### config.mk
export PLATFORM = asap7
export DESIGN_NAME = freq_meter_flat
export DESIGN_NICKNAME = d
export VERILOG_FILES = /design/src/rtl/freq_meter_if.sv /design/src/rtl/freq_meter.sv /design/src/flat_wrapper.sv
export SDC_FILE = /design/constraint.sdc
export NUM_CORES = 1
export LEC_CHECK = 0
export BUFFER_PORTS_ARGS = -buffer_cell BUFx2_ASAP7_75t_R
export CORE_ASPECT_RATIO = 1.75
export CORE_MARGIN = 1.2
export CORE_UTILIZATION = 55
export CORNER = TC
export DETAILED_ROUTE_END_ITERATION = 8
export PLACE_DENSITY_LB_ADDON = 0.2
export SLEW_MARGIN = 20
export SYNTH_ARGS = -nofsm -noshare
export SYNTH_HDL_FRONTEND = slang
export SYNTH_SLANG_ARGS = --single-unit
export TNS_END_PERCENT = 1
### constraint.sdc
# times in ps, capacitances in fF
create_clock -name clk -period 317 [get_ports clk]
set_input_delay 15.85 -clock clk [delete_from_list [all_inputs] [get_ports clk]]
set_output_delay 15.85 -clock clk [all_outputs]
set_load 5 [all_outputs]
### src/rtl/freq_meter_if.sv
// Control and result bundle of the frequency meter.
// CNT_W must match the CNT_W of the freq_meter instance it connects to.
interface freq_meter_if #(
    parameter int CNT_W = 26
);
    logic             start;
    logic             continuous;
    logic             sig_in;
    logic [CNT_W-1:0] freq;
    logic             freq_valid;
    logic             busy;
    logic             overflow;

    modport master (
        output start, continuous, sig_in,
        input  freq, freq_valid, busy, overflow
    );

    modport slave (
        input  start, continuous, sig_in,
        output freq, freq_valid, busy, overflow
    );
endinterface

### src/rtl/freq_meter.sv
// Counts rising edges of an asynchronous square wave over a GATE_CYCLES-clock window.
// Latency: result and freq_valid pulse GATE_CYCLES cycles after busy rises; edges seen 3 clk late.
// No backpressure: freq_valid is a one-cycle pulse, start while busy is dropped.
module freq_meter #(
    parameter int GATE_CYCLES = 50_000_000,
    parameter int CNT_W       = 26
) (
    input  logic         clk,
    input  logic         rst_n,
    freq_meter_if.slave  bus
);
    localparam int               GW   = (GATE_CYCLES > 2) ? $clog2(GATE_CYCLES) : 1;
    localparam logic [GW-1:0]    LAST = GW'(GATE_CYCLES - 1);
    localparam logic [CNT_W-1:0] MAX  = '1;

    typedef enum logic [1:0] {IDLE, GATE, DONE} state_t;

    state_t           state_q;
    logic             sync1_q, sync2_q, prev_q;
    logic [GW-1:0]    gate_cnt_q;
    logic [CNT_W-1:0] edge_cnt_q, edge_cnt_d;
    logic             ovf_q, ovf_d;
    logic             single_q;
    logic [CNT_W-1:0] freq_q;
    logic             freq_valid_q, busy_q, overflow_q;
    logic             rise;

    assign rise = sync2_q & ~prev_q;

    always_comb begin
        edge_cnt_d = edge_cnt_q;
        ovf_d      = ovf_q;
        if (rise) begin
            if (edge_cnt_q == MAX) ovf_d = 1'b1;
            else                   edge_cnt_d = edge_cnt_q + CNT_W'(1);
        end
    end

    always_ff @(posedge clk or negedge rst_n) begin
        if (!rst_n) begin
            state_q      <= IDLE;
            sync1_q      <= 1'b0;
            sync2_q      <= 1'b0;
            prev_q       <= 1'b0;
            gate_cnt_q   <= '0;
            edge_cnt_q   <= '0;
            ovf_q        <= 1'b0;
            single_q     <= 1'b0;
            freq_q       <= '0;
            freq_valid_q <= 1'b0;
            busy_q       <= 1'b0;
            overflow_q   <= 1'b0;
        end else begin
            sync1_q      <= bus.sig_in;
            sync2_q      <= sync1_q;
            prev_q       <= sync2_q;
            freq_valid_q <= 1'b0;
            case (state_q)
                IDLE: begin
                    if (bus.start || bus.continuous) begin
                        state_q    <= GATE;
                        busy_q     <= 1'b1;
                        gate_cnt_q <= '0;
                        edge_cnt_q <= '0;
                        ovf_q      <= 1'b0;
                        // An explicit start always means exactly one window.
                        single_q   <= bus.start;
                    end
                end
                GATE: begin
                    gate_cnt_q <= gate_cnt_q + GW'(1);
                    edge_cnt_q <= edge_cnt_d;
                    ovf_q      <= ovf_d;
                    if (gate_cnt_q == LAST) begin
                        freq_q       <= edge_cnt_d;
                        overflow_q   <= ovf_d;
                        freq_valid_q <= 1'b1;
                        state_q      <= DONE;
                    end
                end
                DONE: begin
                    if (bus.continuous && !single_q) begin
                        state_q    <= GATE;
                        gate_cnt_q <= '0;
                        edge_cnt_q <= '0;
                        ovf_q      <= 1'b0;
                    end else begin
                        state_q <= IDLE;
                        busy_q  <= 1'b0;
                    end
                end
                default: begin
                    state_q <= IDLE;
                    busy_q  <= 1'b0;
                end
            endcase
        end
    end

    assign bus.freq       = freq_q;
    assign bus.freq_valid = freq_valid_q;
    assign bus.busy       = busy_q;
    assign bus.overflow   = overflow_q;
endmodule

### src/flat_wrapper.sv
// flat-port wrapper written by rule: the top's interface ports become plain ports
module freq_meter_flat 
#(
    parameter int GATE_CYCLES = 50_000_000,
    parameter int CNT_W       = 26
)
  (clk, rst_n, bus_start, bus_continuous, bus_sig_in, bus_freq, bus_freq_valid, bus_busy, bus_overflow);
  freq_meter_if #(.CNT_W(CNT_W)) bus_i ();
  input  logic clk;
  input  logic rst_n;
  input wire logic [$bits(bus_i.start)-1:0] bus_start;
  input wire logic [$bits(bus_i.continuous)-1:0] bus_continuous;
  input wire logic [$bits(bus_i.sig_in)-1:0] bus_sig_in;
  output wire logic [$bits(bus_i.freq)-1:0] bus_freq;
  output wire logic [$bits(bus_i.freq_valid)-1:0] bus_freq_valid;
  output wire logic [$bits(bus_i.busy)-1:0] bus_busy;
  output wire logic [$bits(bus_i.overflow)-1:0] bus_overflow;
  assign bus_i.start = bus_start;
  assign bus_i.continuous = bus_continuous;
  assign bus_i.sig_in = bus_sig_in;
  assign bus_freq = bus_i.freq;
  assign bus_freq_valid = bus_i.freq_valid;
  assign bus_busy = bus_i.busy;
  assign bus_overflow = bus_i.overflow;
  freq_meter #(.GATE_CYCLES(GATE_CYCLES), .CNT_W(CNT_W)) u_core (.clk(clk), .rst_n(rst_n), .bus(bus_i));
endmodule
==> results.cfg, run 1 <==
[global_route]
grtUsageTotal_pct = 10.1
grt_pass1_vias = 5382
grt_start_max_net_pins = 47
grt_pass1_wl_mm = 2.53
grt_remaining_overflow = 0

[synthesis]
avgSynthCellArea_sq_um = 0.144
synth_common_cells = 88 x DFFASRHQNx1, 66 x INVx1, 41 x OR3x1, 27 x OAI21x1
async_flop_share_pct = 100
synth-main-ff-cell = DFFASRHQNx1
yosysUniqueCellTypes = 29
ys_seq_area_share_pct = 46.4
synth_area_sq_um = 71.9
yosys_register_bits = 88
ys_top_cells_by_area = DFFASRHQNx1 46%, OR3x1 5.0%, OAI21x1 4.4%, INVx1 4.0%, OA21x2 3.7%
yosysTopAreaCellShare_pct = 46.4
syn_inst = 501
yosysMostFrequentCell = DFFASRHQNx1
synth_warnings = 1
yosysTopAreaCell = DFFASRHQNx1

[setup_path]
cp_cell_sequence = OR3x1, OR5x1, OR5x1, OR4x1, BUFx6f, BUFx6f, NAND2x1, OA21x2
timing.rr.end = u_core.bus.freq[14]
reg2reg_depth = 8
path_max_fanout = 13
slowest_stage = DFFASRHQNx1
arrival_ps = 393
crit_path_start = u_core.gate_cnt_q[17]
start_kind = flop
cpPeakStageDelay_ps = 65
worst_r2r_startpoint = u_core.gate_cnt_q[17]
critical_path_required_ps = 365
worstSetupEndpointType = flop
ff2ff_setup_slack_ps = -28
critPathKind = reg2reg
crit_end = u_core.bus.freq[14]

[sta]
relSlewSlack_pct = 36.1
fmax_mhz = 2890
worst_pin_slew_ps = 204
fin_skew_ps = 5.19
drv_slew = 0
setup_ws_ps = -28.5
rsz0062_at_grt = yes
timing.hold.ws_ps = 5.54
post-route-min-period_ps = 345
hold_viol = 0
setup_viol_count_final = 36
post-route-period-util_pct = 109

[routing]
viasPerCell = 6.66
routed_wl_mm = 1.56
vias = 5485
dr_wl_m3_microns = 955
drc_errors = 0
wire_per_inst_microns = 1.89
drt_iter0_drc = 149
drtAntennaViolNets = 0
wl_m2_microns = 441
m4_length_microns = 112
drt_pass1_iterations = 4

[cells_and_area]
syn_to_final_growth_pct = 26.2
drive_gt1_share_pct = 34.9
n_antenna_cell = 0
nets = 714
fin_area_sq_um = 90.7

[run_status]
violations = setup timing
status = finished with violations

[clock_network]
root_buffer = BUFx4
cts.htree.levels = 3
numCtsBuffers = 9
cts_tree = built
clk_pin_slew_worst_paths_ps = 27
clockBufferDepth = 2
numClockSinks = 88
insertion_delay_ps = 66

[run]
drv_cap = 0

[place]
port-buffer-count = 33
postPlaceCellArea_sq_um = 87.7
gp_congestion = 0.600
dp_hpwl_mm = 1.17
post-place-ws_ps = -23.3

[die]
die_h_microns = 17.5
fp.dieArea_sq_um = 194
initial_core_util_pct = 56.4
io_pins = 34
rows = 55
coreArea_sq_um = 128
die_w_microns = 11.0

[pwr]
vdd_drop_max_mv = 2.75
p_leak_nw = 85.2
power_per_cell_area_mw_per_mm2 = 5460

[worst_hold_path]
worstHoldPathType = in2reg
==> timing repair <==
| item | 4_1_cts | 5_1_grt |
|---|---|---|
| setup endpoints to repair | 45 | 46 |
| hold buffers | 11 | 0 |
| pin swaps | 13 | 11 |
| endpoints found under the hold margin | 48 | 0 |
| resized for setup | 7 | 0 |
| setup buffers | 0 | 1 |
==> where the power goes <==
group          leakage (nW)  total [mW]  switching [mW]  internal [mW]
combinational          69.3      0.0740          0.0418         0.0321
clock                  2.05       0.197           0.113         0.0838
sequential             13.9       0.224         0.00478          0.219
==> cells by family after synthesis <==
logic type	Yosys count	share of synthesized area [%]
simple gates	185	24.1
other cells	1	0.0608
buf+inv	88	6.43
compound gates	111	16.8
flops	88	46.4
xor+xnor	28	6.25
==> layer usage <==
| metal | part of all wire (%) | track usage (%) |
|---|---|---|
| M5 | 3.0 | 2.78 |
| M7 | 0 | 0 |
| M6 | 0 | 0 |
| M3 | 61 | 25.7 |
| M2 | 28 | 17.8 |
| M4 | 7.2 | 1.94 |
==> flip-flops by register name, summed over array words and instances, names as in the netlist <==
name,flops
u_core.sync1_q,1
u_core.sync2_q,1
u_core.bus.busy,1
u_core.bus.overflow,1
u_core.single_q,1
u_core.bus.freq,26
u_core.bus.freq_valid,1
u_core.gate_cnt_q,26
u_core.ovf_q,1
u_core.edge_cnt_q,26
u_core.prev_q,1
u_core.state_q,2
==> critical path: cells and delay by family, from the launching register on <==
kind / cells / cell delay [ps]
AOI/OAI and AO/OA: 1 / 23
and+or+nand+nor: 5 / 185
buffers and inverters: 2 / 51
DFF: 1 / 65
==> worst min-delay path by stage <==
stage,startpoint,end,slack (ps),cells past startpoint
global placement,bus_sig_in,u_core.sync1_q,21,1
detailed placement,bus_sig_in,u_core.sync1_q,21,1
CTS,bus_continuous,u_core.bus.busy,3,3
finish,bus_continuous,u_core.bus.busy,6,3
floorplan,rst_n,u_core.bus.busy,-5,0
global route,bus_continuous,u_core.bus.busy,1,3
==> per-stage QoR <==
step	power, mW	utilization (%)	TNS [ps]	std cells
after floorplan	0.272	-	-1333	588
after global placement	0.301	68.8	-391	796
after detailed placement	0.302	68.8	-525	796
after CTS	0.496	71.1	-546	823
after global routing	0.511	71.2	-838	824
final	0.495	71.2	-607	824
==> placed cells by master, fill, tap and decap left out, types with 3 or more instances in the layout <==
| cell type | Yosys | routed |
|---|---|---|
| AND2x2 | 20 | 20 |
| AND3x1 | 22 | 21 |
| AND4x1 | 6 | 6 |
| AO21x1 | 21 | 21 |
| AO32x1 | 13 | 13 |
| AOI21x1 | 13 | 13 |
| BUFx2 | 19 | 44 |
| BUFx3 | 1 | 80 |
| BUFx4 | 0 | 9 |
| BUFx6f | 1 | 8 |
| DFFASRHQNx1 | 88 | 88 |
| INVx1 | 66 | 66 |
| INVx3 | 0 | 3 |
| NAND2x1 | 26 | 26 |
| NOR2x1 | 14 | 13 |
| NOR3x1 | 3 | 3 |
| OA211x2 | 8 | 8 |
| OA21x2 | 26 | 26 |
| OAI21x1 | 27 | 27 |
| OR2x2 | 15 | 15 |
| OR3x1 | 41 | 41 |
| OR4x1 | 23 | 22 |
| OR5x1 | 13 | 13 |
| TIEHIx1 | 1 | 88 |
| XNOR2x2 | 16 | 16 |
| XOR2x2 | 12 | 12 |
==> final cells by class <==
type,count,area [sq um]
clock inverters,4,0.321
inverters,66,2.89
clock buffers,12,1.37
well taps,110,3.21
repair buffers,132,11.5
multi-input cells,324,34.2
tie cells,88,3.85
flip-flops and latches,88,33.4
fillers,697,36.8
No activity file was read; power rests on OpenSTA's default activity.
==> inputs of run 2 (changes only) <==
==> constraint.sdc (replaced) <==
# times in ps, capacitances in fF
create_clock -name clk -period 317 [get_ports clk]
set_input_delay 31.7 -clock clk [delete_from_list [all_inputs] [get_ports clk]]
set_output_delay 31.7 -clock clk [all_outputs]
set_load 5 [all_outputs]
==> run 2 against run 1 <==
  * Non-clock buffer count increased by 8
  * The flow still finishes with violations (setup timing)
  * Global-route usage decreased by 0.19 points
  * Critical path type unchanged
  * Worst setup slack improved by 9.6 ps
  * Largest power group unchanged
  * Core utilization increased by 0.73 points
==> results.cfg, run 2 (synthesized netlist as in run 1, its figures left out) <==
[sta]
post-route-min-period_ps = 336
relSlewSlack_pct = 58.3
post-route-period-util_pct = 106
drv_slew = 0
fin_skew_ps = 6.31
fmax_mhz = 2980
setup_viol_count_final = 29
worst_pin_slew_ps = 133
setup_ws_ps = -18.8
rsz0062_at_grt = yes
hold_viol = 0

[cells_and_area]
drive_gt1_share_pct = 35.7
nets = 722
layout_commonest_cell = BUFx3
utilization_pct = 71.9
n_antenna_cell = 0
syn_to_final_growth_pct = 27.5
layout_common_cells = 91 x BUFx3, 88 x DFFASRHQNx1, 88 x TIEHIx1, 65 x INVx1
fin_area_sq_um = 91.7
fillers = 690

[clock_network]
insertion_delay_ps = 66
clockBufferDepth = 2
clk_pin_slew_worst_paths_ps = 26
numCtsBuffers = 9
cts.htree.levels = 3
cts_tree = built
numClockSinks = 88
root_buffer = BUFx4

[setup_path]
worstSetupEndpointType = flop
cp_cell_sequence = OR3x1, OR5x1, OR5x1, OR4x1, BUFx6f, BUFx12f, OR2x2, OA21x2
crit_path_start = u_core.gate_cnt_q[15]
slowest_stage = DFFASRHQNx1
timing.rr.end = u_core.bus.freq[6]
critPathKind = reg2reg
start_kind = flop
path_max_fanout = 8
ff2ff_setup_slack_ps = -19
timing.critical_path.mode_cell = OR5x1
worst_r2r_startpoint = u_core.gate_cnt_q[15]
cpPeakStageDelay_ps = 66
reg2reg_depth = 8
critical_path_required_ps = 376
arrival_ps = 395
crit_end = u_core.bus.freq[6]

[routing]
drc_errors = 0
vias = 5597
drtAntennaViolNets = 0
routed_wl_mm = 1.58
drt_iter0_drc = 161
drt_pass1_iterations = 4
viasPerCell = 6.73
wire_per_inst_microns = 1.89

[place]
port-buffer-count = 33
postPlaceCellArea_sq_um = 88.0
dp_hpwl_mm = 1.19
gp_congestion = 0.609
post-place-ws_ps = -23.4

[global_route]
gr-usage-m2_pct = 18.0
grtUsageTotal_pct = 9.91
grt_remaining_overflow = 0
use_m3_pct = 25.5
grt_use_m4_pct = 1.57
grt_pass1_vias = 5338
grt_pass1_wl_mm = 2.50
grt_start_max_net_pins = 58
top_usage_layer = M3

[pwr]
seqPwrFrac_pct = 45.7
power_per_cell_area_mw_per_mm2 = 5350
vdd_drop_max_mv = 2.47
switching_share_pct = 32.1
p_leak_nw = 87.9
pwr-share-clk_pct = 40.0
internal_power_uw = 333
switching_power_uw = 158
power_frac_comb_pct = 14.3

[run_status]
violations = setup timing
status = finished with violations

[die]
rows = 55
coreArea_sq_um = 128
initial_core_util_pct = 56.4
io_pins = 34
die_w_microns = 11.0
fp.dieArea_sq_um = 194
die_h_microns = 17.5

[worst_hold_path]
worstHoldStart = bus_start
worstHoldPathType = in2reg

[run]
drv_cap = 0
[run 2: cell types whose count changed in the layout (fill, tap and decap cells not counted), sizes merged]
cell	previous run	this run
BUF	144	152
[run 2: timing repair]
action | 4_1_cts | 5_1_grt
setup endpoints to repair | 41 | 54
resized for setup | 9 | 6
pin swaps | 17 | 18
setup buffers | 2 | 3
hold buffers | 8 | 0
endpoints found under the hold margin | 90 | 0
cloned | 2 | 0
[run 2: final cells by class]
cell class	count	area, sq um	area share (%)
multi-input combinational	324	34.4	37.5
sequential	88	33.4	36.4
timing repair buffer	140	12.3	13.4
tie	88	3.85	4.20
tap	110	3.21	3.50
inverter	66	2.90	3.17
clock buffer	12	1.37	1.50
clock inverter	4	0.321	0.350
[run 2: worst min path at each step]
stage / to / slack [ps] / cells after the start
5_1_grt: u_core.single_q / 7 / 3
4_1_cts: u_core.single_q / 9 / 3
3_3_place_gp: u_core.edge_cnt_q[25] / 25 / 1
2_1_floorplan: u_core.bus.busy / 11 / 0
3_5_place_dp: u_core.edge_cnt_q[25] / 25 / 1
6_report: u_core.single_q / 11 / 3
[run 2: critical path: cells and delay by family, from the launching register on]
kind	cells	cell delay [ps]
flops	1	66
compound gates	1	24
simple gates	5	188
buf+inv	2	51
[run 2: metrics by stage]
stage | std cells | total power, mW | setup TNS (ps) | hold WS, ps
2_1_floorplan | 588 | 0.272 | -1333 | 10.5
3_3_place_gp | 801 | 0.299 | -291 | 24.7
3_5_place_dp | 801 | 0.299 | -485 | 24.6
4_1_cts | 829 | 0.490 | -271 | 9.17
5_1_grt | 832 | 0.503 | -607 | 6.82
6_report | 832 | 0.491 | -371 | 11.1
[run 2: per-layer routing]
| metal | vias to the layer above | routed length (microns) |
|---|---|---|
| M1 | 2076 | - |
| M2 | 3154 | 471 |
| M3 | 329 | 972 |
| M4 | 38 | 104 |
| M5 | 0 | 28 |
| M6 | 0 | 0 |
| M7 | - | 0 |
[run 2: power by group through the flow]
| stage | clock network (mW) | registers, mW | logic (mW) |
|---|---|---|---|
| after CTS | 0.196 | 0.224 | 0.0698 |
| after detailed placement | 0 | 0.231 | 0.0679 |
| after global routing | 0.205 | 0.224 | 0.0741 |
| after floorplan | 0 | 0.235 | 0.0374 |
| final | 0.196 | 0.224 | 0.0704 |
| after global placement | 0 | 0.231 | 0.0674 |
==> inputs of run 3 (changes only) <==
--- a/config.mk
+++ b/config.mk
@@ -10,8 +10,10 @@
 export CORE_MARGIN = 1.2
 export CORE_UTILIZATION = 55
 export CORNER = TC
+export CTS_CLUSTER_DIAMETER = 20
 export DETAILED_ROUTE_END_ITERATION = 8
 export PLACE_DENSITY_LB_ADDON = 0.2
+export SETUP_SLACK_MARGIN = 30.0
 export SLEW_MARGIN = 20
 export SYNTH_ARGS = -nofsm -noshare
 export SYNTH_HDL_FRONTEND = slang
==> run 3 against run 2 <==
  * The flow still finishes with violations (setup timing)
  * Non-clock buffer count stayed put
  * Worst hold slack worse by 0.25 ps
  * Global-route usage hardly changed
  * Design area is 0.32% higher
  * Sequential share of layout area is 0.12 points lower
  * Critical endpoint unchanged
  * Via count is 2.3% lower
  * Combinational power hardly changed
  * Highest routed layer unchanged
  * Flip-flop and latch count stayed put
  * Sequential power hardly changed
  * Critical path type unchanged
==> results.cfg, run 3 (synthesized netlist as in run 1, its figures left out) <==
[cells_and_area]
drive_gt1_share_pct = 36.1
syn_to_final_growth_pct = 27.9
layout_commonest_cell = BUFx3
nets = 722
n_antenna_cell = 0
fillers = 685
layout_common_cells = 90 x BUFx3, 88 x DFFASRHQNx1, 88 x TIEHIx1, 65 x INVx1
utilization_pct = 72.1
fin_area_sq_um = 92.0

[global_route]
grt_remaining_overflow = 0
grt_pass1_wl_mm = 2.49
grt_start_max_net_pins = 58
grt_pass1_vias = 5339
grtUsageTotal_pct = 9.89

[place]
dp_hpwl_mm = 1.19
post-place-ws_ps = -23.4
port-buffer-count = 33
gp_congestion = 0.609
postPlaceCellArea_sq_um = 88.0

[routing]
top_layer_used = M5
wl_m2_microns = 467
dr_wl_m3_microns = 977
drtAntennaViolNets = 0
drc_errors = 0
viasPerCell = 6.58
drt_iter0_drc = 135
m4_length_microns = 93
vias = 5471
wire_per_inst_microns = 1.88
routed_wl_mm = 1.56
drt_pass1_iterations = 4

[setup_path]
arrival_ps = 395
cpLargestDelayFamily = simple AND/OR/NAND/NOR gates
cp_cell_sequence = OR3x1, OR5x1, OR5x1, OR4x1, BUFx6f, BUFx12f, OR2x2, OA21x2
worstSetupEndpointType = flop
crit_buf_inv = 2
critical_path_required_ps = 376
critPathKind = reg2reg
slowest_stage = DFFASRHQNx1
start_kind = flop
cpPeakStageDelay_ps = 66
timing.critical_path.mode_cell = OR5x1
path_max_fanout = 8

[sta]
drv_slew = 0
relSlewSlack_pct = 57.1
setup_ws_ps = -18.9
worst_pin_slew_ps = 137
setup_viol_count_final = 29
rsz0062_at_grt = yes
fin_skew_ps = 6.26
post-route-period-util_pct = 106
fmax_mhz = 2980
post-route-min-period_ps = 336
hold_viol = 0

[clock_network]
cts_tree = built
clockBufferDepth = 2
cts.htree.levels = 3
numCtsBuffers = 9
root_buffer = BUFx4
clk_pin_slew_worst_paths_ps = 26
insertion_delay_ps = 66
numClockSinks = 88

[run]
drv_cap = 0

[die]
die_w_microns = 11.0
coreArea_sq_um = 128
die_h_microns = 17.5
fp.dieArea_sq_um = 194
io_pins = 34
initial_core_util_pct = 56.4
rows = 55

[pwr]
vdd_drop_max_mv = 2.45
power_per_cell_area_mw_per_mm2 = 5340
p_leak_nw = 88.4

[run_status]
status = finished with violations
violations = setup timing

[worst_hold_path]
worstHoldPathType = in2reg
## run 3: cell types whose count changed in the layout (fill, tap and decap cells not counted)
cell,delta
BUFx6f,+1
BUFx3,-1
NAND2x1,-3
AND2x2,-1
AND2x4,+1
NAND2x2,+3
## run 3: layout make-up
| class | instances | area, sq um | share of cell area, % |
|---|---|---|---|
| Tie cell | 88 | 3.85 | 4.19 |
| Clock buffer | 12 | 1.37 | 1.49 |
| Timing Repair Buffer | 140 | 12.3 | 13.4 |
| Tap cell | 110 | 3.21 | 3.49 |
| Inverter | 66 | 2.90 | 3.16 |
| Sequential cell | 88 | 33.4 | 36.3 |
| Clock inverter | 4 | 0.321 | 0.349 |
| Multi-Input combinational cell | 324 | 34.6 | 37.6 |
## run 3: final timing paths
check	cells past startpoint	end	slack, ps	from
max in group asynchronous	5	u_core.ovf_q	239	rst_n
worst max-delay path	8	u_core.bus.freq[6]	-19	u_core.gate_cnt_q[15]
worst min register to register	1	u_core.sync2_q	47	u_core.sync1_q
worst min-delay path	3	u_core.single_q	11	bus_start
min in group asynchronous	5	u_core.edge_cnt_q[24]	15	rst_n
worst max register to register	8	u_core.bus.freq[6]	-19	u_core.gate_cnt_q[15]
## run 3: timing repair
action	CTS	global route
gates cloned	2	0
gates resized for setup	17	4
setup endpoints to repair	76	71
endpoints found under the hold margin	90	0
pin swaps	58	32
setup buffers	2	3
hold buffers	8	0
## run 3: power by group
part	internal [mW]	total, mW	switching [mW]
registers	0.219	0.224	0.00482
clock network	0.0835	0.196	0.112
logic	0.0301	0.0706	0.0404
total	0.333	0.491	0.158
## run 3: layer usage
layer / track usage, % / vias to the layer above
M4: 1.57 / 32
M7: 0 / -
M3: 25.5 / 267
M1: - / 2076
M6: 0 / 0
M2: 17.9 / 3096
M5: 2.06 / 0
## run 3: stage by stage
stage | std cells | power, mW | TNS, ps | hold WS [ps]
final | 832 | 0.491 | -358 | 10.9
after global routing | 832 | 0.504 | -596 | 6.82
after CTS | 829 | 0.490 | -265 | 9.17
after detailed placement | 801 | 0.299 | -485 | 24.6
after global placement | 801 | 0.299 | -291 | 24.7
after floorplan | 588 | 0.272 | -1333 | 10.5
## run 3: tightest hold or removal path, stage by stage
cell	delay, ps
BUFx2	15
BUFx2	19
AO32x1	26
